File: src/rtl/bcd_time_loader.sv
// Collects six BCD digits (HH MM SS) through a valid/ready handshake, validates
// each one, and emits the binary time with a one-cycle load strobe.
module bcd_time_loader #(
  parameter int unsigned TIMEOUT_CYCLES = 100000000
) (
  input  logic       clk,
  input  logic       rst_n,
  input  logic [3:0] digit_in,
  input  logic       digit_valid,
  input  logic       cancel,
  output logic       digit_ready,
  output logic [2:0] digit_idx,
  output logic       busy,
  output logic [5:0] set_hr,
  output logic [5:0] set_min,
  output logic [5:0] set_sec,
  output logic       set_load,
  output logic       entry_err
);

  localparam int unsigned CW = (TIMEOUT_CYCLES > 1) ? $clog2(TIMEOUT_CYCLES) : 1;
  localparam logic [CW-1:0] CNT_LAST = CW'(TIMEOUT_CYCLES - 1);

  typedef enum logic [2:0] {
    IDLE,
    COLLECT,
    CONVERT,
    LOAD,
    ERROR
  } state_e;

  state_e        state_q, state_d;
  logic [2:0]    idx_q, idx_d;
  logic [CW-1:0] cnt_q, cnt_d;
  logic [3:0]    dig_q [6];
  logic [3:0]    dig_d [6];
  logic [5:0]    hr_q, min_q, sec_q;
  logic [5:0]    hr_bin, min_bin, sec_bin;
  logic          hs;
  logic          digit_ok;

  assign digit_ready = (state_q == IDLE) || (state_q == COLLECT);
  assign busy        = (state_q != IDLE);
  assign set_load    = (state_q == LOAD);
  assign entry_err   = (state_q == ERROR);
  assign digit_idx   = idx_q;
  assign set_hr      = hr_q;
  assign set_min     = min_q;
  assign set_sec     = sec_q;
  assign hs          = digit_valid && digit_ready;

  // Limit for the current position; hour-ones depends on the stored hour-tens.
  always_comb begin
    digit_ok = 1'b0;
    case (idx_q)
      3'd0:        digit_ok = (digit_in <= 4'd2);
      3'd1:        digit_ok = (dig_q[0] == 4'd2) ? (digit_in <= 4'd3) : (digit_in <= 4'd9);
      3'd2, 3'd4:  digit_ok = (digit_in <= 4'd5);
      default:     digit_ok = (digit_in <= 4'd9);
    endcase
  end

  always_comb begin
    hr_bin  = 6'(dig_q[0]) * 6'd10 + 6'(dig_q[1]);
    min_bin = 6'(dig_q[2]) * 6'd10 + 6'(dig_q[3]);
    sec_bin = 6'(dig_q[4]) * 6'd10 + 6'(dig_q[5]);
  end

  always_comb begin
    state_d = state_q;
    idx_d   = idx_q;
    cnt_d   = cnt_q;
    dig_d   = dig_q;
    case (state_q)
      IDLE, COLLECT: begin
        if (cancel) begin
          state_d = IDLE;
        end else if (hs) begin
          if (digit_ok) begin
            dig_d[idx_q] = digit_in;
            idx_d        = idx_q + 3'd1;
            cnt_d        = '0;
            state_d      = (idx_q == 3'd5) ? CONVERT : COLLECT;
          end else begin
            state_d = ERROR;
          end
        end else if (state_q == COLLECT) begin
          if (cnt_q == CNT_LAST) begin
            state_d = ERROR;
          end else begin
            cnt_d = cnt_q + CW'(1);
          end
        end
      end
      CONVERT: state_d = LOAD;
      LOAD:    state_d = IDLE;
      ERROR:   state_d = IDLE;
      default: state_d = IDLE;
    endcase
    if (state_d == ERROR) begin
      cnt_d = '0;
    end
    // Every return to IDLE (cancel, error, load done) drops the entry.
    if (state_d == IDLE) begin
      idx_d = '0;
      cnt_d = '0;
      dig_d = '{default: '0};
    end
  end

  always_ff @(posedge clk or negedge rst_n) begin
    if (!rst_n) begin
      state_q <= IDLE;
      idx_q   <= '0;
      cnt_q   <= '0;
      dig_q   <= '{default: '0};
      hr_q    <= '0;
      min_q   <= '0;
      sec_q   <= '0;
    end else begin
      state_q <= state_d;
      idx_q   <= idx_d;
      cnt_q   <= cnt_d;
      dig_q   <= dig_d;
      if (state_q == CONVERT) begin
        hr_q  <= hr_bin;
        min_q <= min_bin;
        sec_q <= sec_bin;
      end
    end
  end

endmodule

File: config.mk
export PLATFORM = ihp-sg13g2
export DESIGN_NAME = bcd_time_loader
export DESIGN_NICKNAME = d
export VERILOG_FILES = /design/src/rtl/bcd_time_loader.sv
export SDC_FILE = /design/constraint.sdc
export NUM_CORES = 1
export LEC_CHECK = 0
export BUFFER_PORTS_ARGS = -buffer_cell sg13g2_buf_2
export CORE_MARGIN = 22
export CORE_UTILIZATION = 60
export CTS_BUF_LIST = sg13g2_buf_8
export DETAILED_ROUTE_END_ITERATION = 8
export HOLD_SLACK_MARGIN = 0.08
export PLACE_DENSITY = 0.92
export SETUP_SLACK_MARGIN = 0.05
export SLEW_MARGIN = 25
export SYNTH_ARGS = -nofsm -noshare
export SYNTH_HDL_FRONTEND = slang
export SYNTH_SLANG_ARGS = --single-unit
File: constraint.sdc
create_clock -name clk -period 2.8 [get_ports clk]
set_input_delay 0 -clock clk [delete_from_list [all_inputs] [get_ports clk]]
set_output_delay 0 -clock clk [all_outputs]
set_load 0.02 [all_outputs]
# == After elaboration in Yosys (flattened, before gate mapping) ==
# Index checks and enable logic that the tools add are counted.
# totals
latchBits,0
out_inout_bits,25
reg_bits,75
mem_bits_rw,0
input_bits,8
rom_bits,0
mem_count,0
# op_classes
n_lt_le_gt_ge,6
n_mux,30
bitwise,1
add_sub_neg,5
n_reduce_logical,16
shift,0
div,0
n_mul,3
eq_ne,15
# ops
operator,count
$mux 27,8
$mux 24,5
$mux 3,10
$add 27x1->27 const B,1
$eq 27x27->1 const B,1
$bwmux 24,1
$add 6x4->6,3
$mul 4x3->5 const B,3
$demux 4 s3,1
$eq 3x3->1 const B,4
$eq 3x2->1 const B,3
$logic_not 3->1,3
$le 4x2->1 const B,2
$eq 3x1->1 const B,2
$pmux 3 s2,1
$reduce_bool 2->1,3
$reduce_bool 3->1,2
$reduce_and 5->1,1
$eq 4x2->1 const B,1
$ge 4x4->1 const B,1
$le 4x3->1 const B,1
$le 4x4->1 const B,1
$lt 4x1->1 const B,1
$mux 4,1
14 further kinds,16

# == Longest topological paths before layout ==
# Gate-level depths: netlist (run 1).
# logic_depth
ltp_word,11
depth_mapped,9
ltp_nobuf,6

# == Least setup slack after synthesis (run 1) ==
# OpenSTA, ideal clock, no wires.
# synth_path
path_kind,register to register
start,register idx_q[1] (netlist: digit_idx[1])
end,register dig_q[18] in the netlist's numbering
setup_slack_ps,1525
stages_incl_launch_ff,9
synth_period_minus_slack_ps,1275
setup_time_ps,122
path_buffers,2
arrival_time_ps,1153
path_cell_list,dfrbpq_1 -> or4_1 -> nor3_2 -> nor3_2 -> a21o_2 -> buf_8 -> nand3b_1 -> buf_4 -> mux2_1
# synth_via
elab_chain_len,11
elab_cells_between_ends,30
# synth_rtl
item,line_no,text
"start, declared",33,"logic [2:0] idx_q, idx_d;"
"start signal, assigned",122,idx_q <= idx_d;
$not 3->4 (implied by the code),80,dig_d[idx_q] = digit_in;
$ge 4x4->1 (implied by the code) / $lt 4x1->1 (equally long branches),80,
$logic_and 1x1->1 (implied by the code),80,
$mux 4 (implied by the code),80,
$demux 4 s3,80,
$bwmux 24,80,
$mux 24,79,if (digit_ok) begin
$mux 24,78,end else if (hs) begin
$mux 24,76,if (cancel) begin
$mux 24,74,case (state_q)
$mux 24,104,if (state_d == IDLE) begin
"end signal, assigned",124,dig_q <= dig_d;
"end, declared",35,logic [3:0] dig_q [6];
# Parallel ways exist; a longest one is shown, timed or not. The select of a mux whose other input is x is not followed.
# A chain may end at the register's enable or synchronous reset.

# == Worst setup path in the final report (run 1) ==
# layout_path
start,register idx_q[0] (netlist: digit_idx[0])
end,register dig_q[18] in the netlist's numbering
# Same word-level chain as after synthesis.

==> metrics.cfg, run 1 <==
[yosys]
synth.largest_area_cell=dfrbpq_1
synth_top_area_share_pct=44.77
yosysMostFrequentCell=dfrbpq_1
synth_simple_gate_area_share_pct=25.09
synth_area_leaders=dfrbpq_1, mux2_1, o21ai_1
netlist_top_cells_count=dfrbpq_1, nor2_1, nand2_1
synth_comb_area_leader=simple AND/OR/NAND/NOR gates
yosys.cell_types.count=37
ys_ff_latch=75
synth-compound-area-share_pct=8.775
postSynthAreaPerCell_um2=16.22
synthCells=506
yosysSeqAreaShare_pct=44.77
ys_warn_count=1
synth_area_um2=8207
synth_xor_area_share_pct=8.844
synthMuxAreaShare_pct=5.527
synthFlopType=dfrbpq_1
synth_nets=514

[power_and_ir_drop]
irDropWorstVdd_uv=3456
p_leak_nw=326.7
total_power_mw=2.372
p_per_area_nw_per_um2=270.1

[global_routing]
grt_remaining_overflow=0
grt.total_usage_pct=7.480
grt_pass1_wl_um=22810
first_global_vias=3642
grt_max_degree=17
antenna_found_initial=0

[routing]
drc=0
metal3_length_um=5560
first_pass_iters=5
wl_metal4_um=629
antenna_left=0
drtIter0Drc=245
viasPerCell=6.637
totalWireLength_um=13860
wire_per_inst_um=24.66
wl_metal2_um=7668
routed-via-count=3730

[worst_setup_path]
required_ns=2.91
cp_slowest_cell=nand3b_1
critPathMaxFanout=8
endpoint_kind=register
max_stage_delay_ns=0.24
crit_family=simple AND/OR/NAND/NOR gates
crit_path_start_kind=register
path_class=register to register
worstPathArrival_ns=1.77
worst_path_most_repeated_cell=buf_1
worst-path-buf-inv=2
crit_chain=buf_1, nor2b_2, o21ai_1, a21oi_1, a21o_2, buf_1, nand3b_1, mux2_1

[cells_and_area]
syn2layout_area_growth_pct=7.009
final_cell_count_no_fill=562
nets=567
fin_area_um2=8782
post-route-util_pct=66.39
diodes=0
layout-drive-gt1-share_pct=12.10

[floorplan]
die_h_um=161.0
initial_core_util_pct=62.04
core_area_um2=13230
die_area_um2=25900
tapCellCount=0
row_count=30
num_io_pins=33
die_w_um=161.0

[timing]
drv_slew=0
timing.slew.headroom_pct=83.74
min_period_ns=1.660
max_freq_mhz=602.3
worstMarginPinSlew_ns=0.4077
drv_fanout=1
final_hold_viol_count=0
finalSetupTns_ns=0
rsz0062_at_grt=false
setup_violations=0
holdWs_ns=0.1460
setup_slack_ns=1.140
finClkSkew_ns=0.006538
fin_crit_sh_pct=59.30

[cts]
root_buffer=buf_8
clk_pin_slew_ns=0.03
h-tree-depth=4
cts_tree=built
cts.repair.resized=0
cts_max_path_buffers=2
cts_made_buffers=17
clock_latency_ns=0.23
clock-sinks=75

[hold_path]
hold_class=input port to register

[place]
port_buffers=32
hpwl_um=10340
pre_cts_slack_ns=1.202
place.gp.congestion=0.4992
place_inst=537
place_area_um2=8305

[job]
drv_cap=0

[run_status]
violations=fanout limit
status=finished, violations left

==> cells in the final DEF (no fill, tap or decap), drive strengths merged <==
cell / synthesis / layout
dfrbpq: 75 / 75
dlygate4sd3: 0 / 3
and2: 29 / 29
nor4: 8 / 8
inv: 14 / 19
nand3: 20 / 20
nor2: 52 / 52
nor2b: 10 / 10
a21o: 4 / 4
a221oi: 2 / 2
a22oi: 6 / 6
or2: 4 / 4
nand2b: 12 / 12
nor3: 14 / 14
or4: 2 / 2
xor2: 25 / 25
o21ai: 42 / 42
mux2: 25 / 25
and3: 6 / 6
nand2: 47 / 47
or3: 1 / 1
and4: 5 / 5
a21oi: 20 / 20
buf: 43 / 91
nand3b: 6 / 6
xnor2: 25 / 25
nand4: 9 / 9
==> flip-flops by register name (all words and copies together) (netlist names) <==
signal	cells
cnt_q	27
dig_q	24
digit_idx	3
set_hr	6
set_min	6
set_sec	6
state_q	3
==> repair_timing <==
item,4_1_cts,5_1_grt
setup buffers,0,0
setup endpoints to repair,0,0
endpoints found under the hold margin,6,0
hold buffers,3,0
==> layout make-up <==
cell class,count,area (um^2)
Clock buffer,17,401.0
Clock inverter,5,27.22
Fill cell,633,4445
Inverter,14,76.20
Multi-Input combinational cell,374,3959
Sequential cell,75,3674
Timing Repair Buffer,77,644.1
==> kinds of logic after synthesis <==
group / count (synthesis)
AOI/OAI and AO/OA: 74
muxes: 25
DFF: 75
buffers and inverters: 57
xor gates and xnor gates: 50
and+or+nand+nor: 225
==> final timing paths <==
kind | from | endpoint | slack [ns] | cells past startpoint
setup reg to reg | digit_idx[0] | dig_q[18] | 1.14 | 8
hold reg to reg | set_sec[2] | set_sec[2] | 0.28 | 2
hold / removal | digit_in[3] | state_q[1] | 0.15 | 4
setup / recovery | digit_idx[0] | dig_q[18] | 1.14 | 8
min in group asynchronous | rst_n | dig_q[15] | 0.38 | 2
max in group asynchronous | rst_n | cnt_q[23] | 1.45 | 6
==> worst reg2reg max path, stage delays in order, from the launching register on <==
cell,delay (ns)
dfrbpq_1,0.23
buf_1,0.19
nor2b_2,0.21
o21ai_1,0.09
a21oi_1,0.12
a21o_2,0.15
buf_1,0.13
nand3b_1,0.24
mux2_1,0.19
==> power breakdown <==
group          internal [mW]  switching, mW
clock network          0.446          0.276
registers               1.50         0.0139
logic                 0.0492         0.0877
total                   1.99          0.378
==> metal layers <==
metal	vias up	GRT usage [%]	part of all wire [%]
Metal1	1872	-	-
Metal2	1706	20.19	55
Metal3	150	10.66	40
Metal4	2	0.2464	4.5
Metal5	-	0	0.022
Note: power is estimated with default switching activity, not from simulation.
==> inputs of run 2 (changes only) <==
--- a/config.mk
+++ b/config.mk
@@ -7,11 +7,11 @@
 export LEC_CHECK = 0
 export BUFFER_PORTS_ARGS = -buffer_cell sg13g2_buf_2
 export CORE_MARGIN = 22
-export CORE_UTILIZATION = 60
+export CORE_UTILIZATION = 56
 export CTS_BUF_LIST = sg13g2_buf_8
 export DETAILED_ROUTE_END_ITERATION = 8
 export HOLD_SLACK_MARGIN = 0.08
-export PLACE_DENSITY = 0.92
+export PLACE_DENSITY = 0.91
 export SETUP_SLACK_MARGIN = 0.05
 export SLEW_MARGIN = 25
 export SYNTH_ARGS = -nofsm -noshare
==> constraint.sdc (replaced) <==
create_clock -name clk -period 1.5 [get_ports clk]
set_input_delay 0 -clock clk [delete_from_list [all_inputs] [get_ports clk]]
set_output_delay 0 -clock clk [all_outputs]
set_load 0.02 [all_outputs]
==> metrics.cfg, run 2 (synthesis results as in run 1) <==
[run_status]
status=finished, violations left
violations=fanout limit

[timing]
drv_slew=0
fin_crit_sh_pct=95.27
worstMarginPinSlew_ns=0.3636
timing.slew.headroom_pct=85.50
setup_violations=0
drv_fanout=1
final_hold_viol_count=0
finClkSkew_ns=0.006397
min_period_ns=1.429
max_freq_mhz=699.8
holdWs_ns=0.1274

[routing]
drc=0
antenna_left=0
wire_per_inst_um=24.34
drtIter0Drc=327
viasPerCell=6.360
totalWireLength_um=13920
first_pass_iters=5
routed-via-count=3638

[floorplan]
row_count=31
die_w_um=165.1
die_area_um2=27240
die_h_um=165.1
num_io_pins=33
initial_core_util_pct=57.90
tapCellCount=0
core_area_um2=14170

[global_routing]
grt_remaining_overflow=0
first_global_vias=3564
antenna_found_initial=0
grt.total_usage_pct=7.139
grt_max_degree=17
grt_pass1_wl_um=22080

[cts]
cts_made_buffers=17
cts_max_path_buffers=2
clock_latency_ns=0.23
clock-sinks=75
cts_tree=built
clk_pin_slew_ns=0.03
h-tree-depth=4
root_buffer=buf_8

[power_and_ir_drop]
p_leak_nw=383.5
irDropWorstVdd_uv=5599
p_per_area_nw_per_um2=500.6

[worst_setup_path]
path_class=register to register
required_ns=1.60
crit_path_start_kind=register
critPathMaxFanout=6
worstPathArrival_ns=1.53
endpoint_kind=register

[job]
drv_cap=0

[cells_and_area]
largest_register_ffs=27
syn2layout_area_growth_pct=8.180
layout-drive-gt1-share_pct=13.11
largest-register=cnt_q
diodes=0
largestRegisters=cnt_q (27), dig_q (24)
fin_area_um2=8878
nets=577
final_cell_count_no_fill=572
layout_common_cells=dfrbpq_1, nor2_1, buf_1
final_common_cell=dfrbpq_1

[place]
hpwl_um=10370
place_inst=541
port_buffers=32
place_area_um2=8354
place.gp.congestion=0.4815

[hold_path]
hold_class=input port to register

[run 2: routing by layer]
layer	part of all wire, %	wire length, um	track usage, %	vias to the layer above
Metal1	-	-	-	1887
Metal2	54	7561	18.91	1600
Metal3	41	5639	10.53	146
Metal4	5.0	690	0.1363	5
Metal5	0.23	32	0	-
[run 2: layout make-up]
type	count	area (um^2)
Clock buffer	17	401.0
Clock inverter	5	27.22
Fill cell	688	5296
Inverter	14	76.20
Multi-Input combinational cell	374	3959
Sequential cell	75	3676
Timing Repair Buffer	87	738.5
[run 2: where the power goes]
| group | internal (mW) | switching, mW | total (mW) |
|---|---|---|---|
| combinational | 0.0940 | 0.162 | 0.256 |
| clock | 0.833 | 0.534 | 1.37 |
| sequential | 2.80 | 0.0239 | 2.82 |
[run 2: worst paths after layout]
check | start | to | slack (ns) | cells after the start
setup / recovery | cnt_q[0] | cnt_q[20] | 0.07 | 6
hold / removal | cancel | state_q[2] | 0.13 | 5
setup reg to reg | cnt_q[0] | cnt_q[20] | 0.07 | 6
hold reg to reg | set_sec[3] | set_sec[3] | 0.28 | 2
max in group asynchronous | rst_n | cnt_q[3] | 0.65 | 4
min in group asynchronous | rst_n | set_hr[4] | 0.36 | 2
[run 2: metrics by stage]
step	TNS, ns	util [%]	power, mW	setup WS (ns)
finish	0	62.63	4.444	0.07098
global route	-0.008920	62.63	4.578	-0.008920
CTS	0	62.19	4.469	0.1065
detailed placement	0	58.94	3.102	0.1206
global placement	0	58.94	3.095	0.1925
floorplan	0	-	2.982	0.2246
[run 2: what timing repair did]
item                       in CTS  in global routing
gates resized for setup         0                  3
setup buffers                   0                  7
hold buffers                    2                  0
hold endpoints to repair        4                  0
setup endpoints to repair       0                 23
[run 2: critical path, cell delays in order, from the launching register on]
cell      delay [ns]
dfrbpq_1        0.22
and3_1          0.17
o21ai_1         0.20
nor4_2          0.29
nand3_1         0.21
xor2_1          0.15
nor2_1          0.07
